$ cat src/rtl/tl_sched_if.sv
// Lamp/sensor bundle for the tl_sched intersection scheduler.
// The controller side drives sensors and the pedestrian request; the scheduler drives lamps.
interface tl_sched_if;
  logic       Ta;
  logic       Tb;
  logic       ped_req;
  logic [1:0] La;
  logic [1:0] Lb;
  logic       walk;
  logic [2:0] phase;

  modport master (output Ta, Tb, ped_req, input La, Lb, walk, phase);
  modport slave  (input Ta, Tb, ped_req, output La, Lb, walk, phase);
endinterface

$ cat src/rtl/tl_sched.sv
// Timed phase scheduler for a two-road intersection with a latched pedestrian walk phase.
// Lamp outputs are registered from the next state so they track the state register exactly.
module tl_sched #(
  parameter int MIN_GREEN = 5,
  parameter int MAX_GREEN = 12,
  parameter int YELLOW    = 3,
  parameter int ALL_RED   = 1,
  parameter int WALK_T    = 4,
  parameter int CNT_W     = 4
) (
  input  logic        clk,
  input  logic        reset,
  tl_sched_if.slave   bus
);

  typedef enum logic [2:0] {
    AG   = 3'd0,
    AY   = 3'd1,
    R1   = 3'd2,
    BG   = 3'd3,
    BY   = 3'd4,
    R2   = 3'd5,
    WALK = 3'd6
  } state_t;

  localparam logic [CNT_W-1:0] MIN_C  = CNT_W'(MIN_GREEN - 1);
  localparam logic [CNT_W-1:0] MAX_C  = CNT_W'(MAX_GREEN - 1);
  localparam logic [CNT_W-1:0] YEL_C  = CNT_W'(YELLOW - 1);
  localparam logic [CNT_W-1:0] RED_C  = CNT_W'(ALL_RED - 1);
  localparam logic [CNT_W-1:0] WALK_C = CNT_W'(WALK_T - 1);

  localparam logic [1:0] LAMP_G = 2'b00;
  localparam logic [1:0] LAMP_Y = 2'b01;
  localparam logic [1:0] LAMP_R = 2'b10;

  state_t           state;
  state_t           nxt;
  logic [CNT_W-1:0] cnt;
  logic             ped_pend;
  logic             next_green;
  logic             dem_a;
  logic             dem_b;
  logic             is_green;
  logic             enter_walk;
  logic [1:0]       la_q;
  logic [1:0]       lb_q;
  logic             walk_q;

  always_comb begin
    nxt   = state;
    dem_a = bus.Ta | ped_pend;
    dem_b = bus.Tb | ped_pend;
    case (state)
      AG:   if (cnt >= MIN_C && dem_b && (!bus.Ta || cnt >= MAX_C)) nxt = AY;
      AY:   if (cnt == YEL_C) nxt = R1;
      R1:   if (cnt == RED_C) nxt = ped_pend ? WALK : BG;
      BG:   if (cnt >= MIN_C && dem_a && (!bus.Tb || cnt >= MAX_C)) nxt = BY;
      BY:   if (cnt == YEL_C) nxt = R2;
      R2:   if (cnt == RED_C) nxt = ped_pend ? WALK : AG;
      WALK: if (cnt == WALK_C) nxt = next_green ? BG : AG;
      default: nxt = AG;
    endcase
  end

  assign is_green   = (state == AG) || (state == BG);
  assign enter_walk = (nxt == WALK) && (state != WALK);

  always_ff @(posedge clk) begin
    if (reset) begin
      state      <= AG;
      cnt        <= '0;
      ped_pend   <= 1'b0;
      next_green <= 1'b0;
      la_q       <= LAMP_G;
      lb_q       <= LAMP_R;
      walk_q     <= 1'b0;
    end else begin
      state <= nxt;
      if (nxt != state)
        cnt <= '0;
      else if (!(is_green && cnt == MAX_C))
        cnt <= cnt + 1'b1;

      // Entering WALK serves the pending request, so the clear beats a same-cycle ped_req.
      if (enter_walk) begin
        ped_pend   <= 1'b0;
        next_green <= (state == R1);
      end else if (bus.ped_req) begin
        ped_pend <= 1'b1;
      end

      la_q   <= (nxt == AG) ? LAMP_G : (nxt == AY) ? LAMP_Y : LAMP_R;
      lb_q   <= (nxt == BG) ? LAMP_G : (nxt == BY) ? LAMP_Y : LAMP_R;
      walk_q <= (nxt == WALK);
    end
  end

  assign bus.La    = la_q;
  assign bus.Lb    = lb_q;
  assign bus.walk  = walk_q;
  assign bus.phase = state;

endmodule

$ cat src/flat_wrapper.sv
// flat-port wrapper written by rule: the top's interface ports become plain ports
module tl_sched_flat 
#(
  parameter int MIN_GREEN = 5,
  parameter int MAX_GREEN = 12,
  parameter int YELLOW    = 3,
  parameter int ALL_RED   = 1,
  parameter int WALK_T    = 4,
  parameter int CNT_W     = 4
)
  (clk, reset, bus_Ta, bus_Tb, bus_ped_req, bus_La, bus_Lb, bus_walk, bus_phase);
  tl_sched_if bus_i ();
  input  logic clk;
  input  logic reset;
  input wire logic [$bits(bus_i.Ta)-1:0] bus_Ta;
  input wire logic [$bits(bus_i.Tb)-1:0] bus_Tb;
  input wire logic [$bits(bus_i.ped_req)-1:0] bus_ped_req;
  output wire logic [$bits(bus_i.La)-1:0] bus_La;
  output wire logic [$bits(bus_i.Lb)-1:0] bus_Lb;
  output wire logic [$bits(bus_i.walk)-1:0] bus_walk;
  output wire logic [$bits(bus_i.phase)-1:0] bus_phase;
  assign bus_i.Ta = bus_Ta;
  assign bus_i.Tb = bus_Tb;
  assign bus_i.ped_req = bus_ped_req;
  assign bus_La = bus_i.La;
  assign bus_Lb = bus_i.Lb;
  assign bus_walk = bus_i.walk;
  assign bus_phase = bus_i.phase;
  tl_sched #(.MIN_GREEN(MIN_GREEN), .MAX_GREEN(MAX_GREEN), .YELLOW(YELLOW), .ALL_RED(ALL_RED), .WALK_T(WALK_T), .CNT_W(CNT_W)) u_core (.clk(clk), .reset(reset), .bus(bus_i));
endmodule
$ cat config.mk
export PLATFORM = ihp-sg13g2
export DESIGN_NAME = tl_sched_flat
export DESIGN_NICKNAME = d
export VERILOG_FILES = /design/src/rtl/tl_sched_if.sv /design/src/rtl/tl_sched.sv /design/src/flat_wrapper.sv
export SDC_FILE = /design/constraint.sdc
export NUM_CORES = 1
export LEC_CHECK = 0
export BUFFER_PORTS_ARGS = -buffer_cell sg13g2_buf_1
export CORE_AREA = 30 30 93 96
export DETAILED_ROUTE_END_ITERATION = 10
export DIE_AREA = 0 0 123 126
export GPL_TIMING_DRIVEN = 0
export PLACE_DENSITY = 0.63
export SYNTH_ARGS = -nofsm -noshare
export SYNTH_HDL_FRONTEND = slang
export SYNTH_SLANG_ARGS = --single-unit
$ cat constraint.sdc
create_clock -name clk -period 1.3 [get_ports clk]
set_clock_uncertainty 0.05 [all_clocks]
set_input_delay 0.26 -clock clk [delete_from_list [all_inputs] [get_ports clk]]
set_output_delay 0.26 -clock clk [all_outputs]
set_load 0.1 [all_outputs]
## Word level (Yosys, flattened, before mapping)

Index checks and enable logic that the tools add are counted.

| storage, ports and cells | value |
|---|---|
| flip-flop bits (word level) | 14 |

| operators by class | value |
|---|---|
| reductions and logical operators | 18 |
| equal/unequal tests | 15 |
| multiplexer cells | 14 |
| add/sub/neg operators | 1 |
| magnitude comparators | 2 |
| bitwise operators | 2 |

Operator list:

| cell | count |
|---|---|
| 2-to-1 mux 3 bit | 9 |
| case mux 3 bit (7 select lines) | 1 |
| == test 3 bit, second input constant | 5 |
| == test 3 x 2 -> 1 bit, second input constant | 3 |
| == test 4 x 2 -> 1 bit, second input constant | 2 |
| 2-to-1 mux 2 bit | 4 |
| OR reduction 2 bit | 4 |
| == test 3 x 1 -> 1 bit, second input constant | 2 |
| logical AND 1 bit | 6 |
| zero test 3 bit | 2 |
| adder 4 x 1 -> 4 bit, second input constant | 1 |
| == test 4 bit, second input constant | 1 |
| greater-or-equal comparator 4 x 3 -> 1 bit, second input constant | 1 |
| greater-or-equal comparator 4 bit, second input constant | 1 |
| zero test 4 bit | 1 |
| logical OR 1 bit | 3 |
| != test 3 bit | 1 |
| != test 3 bit, second input constant | 1 |
| zero test 1 bit | 2 |
| OR 1 bit | 2 |

## Depth between registers and ports, before layout

| depth | value |
|---|---|
| word-level depth | 8 |
| gate-level depth with buffers | 7 |
| gate-level depth less buffers | 6 |

## Least setup slack after synthesis

No wires, ideal clock.

| timing path | value |
|---|---|
| path kind | register to register |
| start point | register u_core.state[2], in the netlist u_core.bus.phase[2] |
| end point | register u_core.cnt[2] |
| path slack | -283 ps |
| arrival time | 1,394 ps |
| cell stages (with the launch flop) | 8 |
| path buffers | 1 |
| cell sequence | dfrbpq_1 buf_1 nor2_1 o21ai_1 a21oi_2 nor4_2 xnor2_1 nor4_1 |

| between the ends | value |
|---|---|
| word-level cells in the longest chain between the ends | 4 |

RTL lines:

| element | line | source |
|---|---|---|
| start, declared | tl_sched.sv:36 | `state_t state;` |
| start signal, assigned | tl_sched.sv:78 | `state <= nxt;` |
| == test 3 bit (tied with other cells) | tl_sched.sv:53 | `case (state)` |
| case mux 3 bit (7 select lines) | tl_sched.sv:53 |  |
| != test 3 bit | tl_sched.sv:79 | `if (nxt != state)` |
| OR reduction 2 bit (no source line) | -- |  |
| end signal, assigned | tl_sched.sv:82 | `cnt <= cnt + 1'b1;` |
| end, declared | tl_sched.sv:38 | `logic [CNT_W-1:0] cnt;` |

Parallel ways exist; a longest one is shown, timed or not.
A chain may end at the register's enable or synchronous reset.

## Worst setup path in the final report

| timing path | value |
|---|---|
| start point | register u_core.cnt[2] |
| end point | register u_core.cnt[3] |

| between the ends | value |
|---|---|
| word-level cells in the longest chain between the ends | 7 |

RTL lines:

| element | line | source |
|---|---|---|
| greater-or-equal comparator 4 x 3 -> 1 bit or greater-or-equal comparator 4 bit (tied branches) | tl_sched.sv:54, tl_sched.sv:57 |  |
| logical AND 1 bit (tied with other cells) | tl_sched.sv:57 | `BG: if (cnt >= MIN_C && dem_a && (!bus.Tb \|\| cnt >= MAX_C)) nxt = BY;` |
| logical AND 1 bit (on tied branches) | tl_sched.sv:57, tl_sched.sv:54 |  |
| 2-to-1 mux 3 bit (on tied branches) | tl_sched.sv:57, tl_sched.sv:54 |  |
| case mux 3 bit (7 select lines) | tl_sched.sv:53 |  |
| != test 3 bit | tl_sched.sv:79 |  |
| OR reduction 2 bit (no source line) | -- |  |

Parallel ways exist; a longest one is shown, timed or not.

==> impl_metrics.csv <==
group,metric,value,unit
cts,cts-root-buf,"buf_2",
finish,final_layout_size_suffix_gt1_frac,0.247,
logic_synthesis,synth_top_area_share,0.396,
worst_setup_path,r2r-start,"u_core.cnt[2]",
worst_setup_path,required,1.29,ns
sta,drv_slew,0,
cts,path_clk_slew,0.08,ns
detailed_routing,routed_wl,3890,um
worst_setup_path,path_cells,"buf_16 -> or3_1 -> o21ai_1 -> a21oi_2 -> nor4_2 -> xnor2_1 -> buf_2 -> nor3_2",
cts,cts.sinks,14,
job,drv_cap,0,
floorplanning,fp.dieW,123,um
logic_synthesis,syn_inst,112,
cts,clk_latency,0.18,ns
detailed_routing,vias_per_cell,6.06,
pwr,leakage,118,nW
sta,tns,-0.318,ns
worst_setup_path,endpoint_kind,"flip-flop",
cts,cts_buffers,3,
worst_setup_path,r2r_slack,-0.08,ns
sta,slew_headroom,0.829,
floorplanning,die_area,15500,um^2
floorplanning,coreArea,4010,um^2
finish,num_antenna_cells,0,
cts,cts_tree,"built",
worst_setup_path,crit_family,"simple AND/OR/NAND/NOR gates",
global_route,grt.overflow.total,0,
sta,max_freq,727,MHz
placed_design,dp_hpwl,2810,um
logic_synthesis,synth_area_per_cell,15.5,um^2
logic_synthesis,synth.cell_area,1730,um^2
logic_synthesis,yosys.area.top_type,"dfrbpq_1",
sta,fin_ws,-0.0759,ns
worst_setup_path,path_buf_inv,2,
global_route,antenna_found_initial,0,
worst_setup_path,critical-path-max-stage-delay,0.22,ns
sta,hold_viol_final,0,
detailed_routing,drt_iter0_markers,98,
sta,hold_ws,0.227,ns
finish,nNetsFinal,172,
status,violations,"negative setup slack",
floorplanning,initial_core_util,0.432,
logic_synthesis,ys_seq_area_frac,0.396,
global_route,first_global_vias,908,
floorplanning,io_pins,13,
status,status,"complete, but fails checks",
logic_synthesis,synth_warnings,1,
placed_design,placed_cell_area,1970,um^2
pwr,ir_worst_vdd,3.45,mV
pwr,power_density,923,nW/um^2
worst_setup_path,rr_endpoint,"u_core.cnt[3]",
finish,area_delta_synth_final,32.2,%
global_route,grt_pass1_wl,5780,um
logic_synthesis,ys_seq_elements,14,
worst_setup_path,cp.depth,8,
sta,rsz0062_at_grt,"true",
worst_setup_path,crit_type,"flip-flop to flip-flop",
floorplanning,tap_cells,0,
detailed_routing,vias,1006,
worst_setup_path,cpMaxStageDelayCell,"dfrbpq_2",
sta,tightest_slew,0.428,ns
placed_design,routabilityCongestion,0.481,
worst_setup_path,startpoint,"u_core.cnt[2]",
worst_setup_path,arrival,1.37,ns
sta,fin_crit,1.38,ns
detailed_routing,routedWlPerCell,23.4,um
detailed_routing,drcViolationCount,0,
detailed_routing,first_pass_iters,4,
floorplanning,die_h,126,um
logic_synthesis,synthDistinctLibCells,31,
cts,htree_levels,1,
worst_setup_path,worst_setup_path_start_kind,"flip-flop",
worst_setup_path,path_max_fanout,8,
sta,drv_fanout,0,
sta,finalCritPeriodShare,1.06,
cts,clockBufferDepth,2,
sta,setup_viol,7,
pwr,total_power,2.11,mW
global_route,grt_max_degree,9,
placed_design,port_buffers,12,
finish,stdcell_area,2290,um^2
hold_path,hold_path.class,"input pin to flip-flop",
logic_synthesis,synthTopCellsByArea,"dfrbpq_1, buf_16, nor2_1",
worst_setup_path,endpoint,"u_core.cnt[3]",
detailed_routing,drtAntennaViolNets,0,
worst_setup_path,reg2reg_depth,8,
global_route,grt_usage,0.0324,
floorplanning,num_rows,17,
logic make-up (layout without fill, tap and decap cells):
family                 Yosys count  in the layout  share of synthesized area
buffers and inverters           12             53                     0.0954
other                            1             14                    0.00419
XOR/XNOR                         3              3                     0.0252
AND/OR/NAND/NOR                 61             61                      0.353
AO/OA/AOI/OAI                   21             21                      0.126
flip-flops                      14             14                      0.396
worst min-delay path: cells and delay by family:
family,cells,cell delay [ns]
simple gates,1,0.04
compound gates,1,0.08
buf+inv,1,0.05
registers in the layout, summed over array words and instances, names as in the netlist:
register / cells
u_core.bus.Lb: 2
u_core.bus.phase: 3
u_core.bus.walk: 1
u_core.cnt: 4
u_core.ped_pend: 1
u_core.bus.La: 2
u_core.next_green: 1
where the power goes:
group          switching [mW]  internal, mW
clock network          0.0838        0.0550
logic                   0.664         0.505
registers              0.0673         0.737
metrics by stage:
step	setup WS (ns)	std cells	util
final	-0.0759	166	0.571
after global routing	-0.134	166	0.571
after CTS	-0.0803	160	0.543
after detailed placement	-0.309	142	0.492
after global placement	-0.215	137	0.483
after floorplan	0.00526	125	-
area by class of cell:
type	count	area, um^2
multi-input combinational	85	949
inverter	8	43.5
clock buffer	4	34.5
sequential	14	699
tie	14	102
timing repair buffer	37	323
buffer	4	138
fill	236	1720
layer usage:
metal	wire length, um	share of wire	global-route usage	vias to the layer above
Metal1	-	-	-	501
Metal5	0	0	0	-
Metal3	1520	0.39	0.0468	45
Metal2	2160	0.55	0.0881	460
Metal4	213	0.055	0	0
cell usage in the layout, fill, tap and decap left out, types with 4 or more instances in the layout:
cell type and n:
dfrbpq_2 7, inv_1 8, nor4_2 6, buf_1 31, nand3_1 5, nand2_1 5, nor2_1 10, buf_2 8
nor3_1 4, nor2b_1 6, a21oi_1 7, o21ai_1 6, tiehi 14, dfrbpq_1 7
worst min path at each step:
stage | startpoint | end | cells after the start
after global routing | bus_ped_req | u_core.ped_pend | 3
after detailed placement | u_core.next_green | u_core.next_green | 2
after floorplan | u_core.next_green | u_core.next_green | 2
after CTS | bus_ped_req | u_core.ped_pend | 3
final | bus_ped_req | u_core.ped_pend | 3
after global placement | u_core.next_green | u_core.next_green | 2
cell usage after synthesis:
library cell and n:
dfrbpq_1 14, nor2_1 11, a21oi_1 8, inv_1 8
nor3_1 7, nor2b_1 6, o21ai_1 6, nand2_1 5
nand2b_1 5, nand3_1 5, nor4_1 5, nor4_2 3
xnor2_1 3, a21o_1 2, a221oi_1 2, a22oi_1 2
and2_1 2, and3_1 2, buf_16 2, or2_2 2
or3_1 2, a21oi_2 1, and4_1 1, buf_1 1
buf_8 1, nand2_2 1, nand3b_1 1, nand4_1 1
nor2_2 1, or4_2 1, tiehi 1
timing repair:
item	4_1_cts	5_1_grt
setup buffers	15	7
endpoints found under the setup margin	13	13
hold buffers	0	0
pin swaps	19	18
gates resized for setup	10	17
endpoints found under the hold margin	0	0
(Power assumes the default switching activity.)
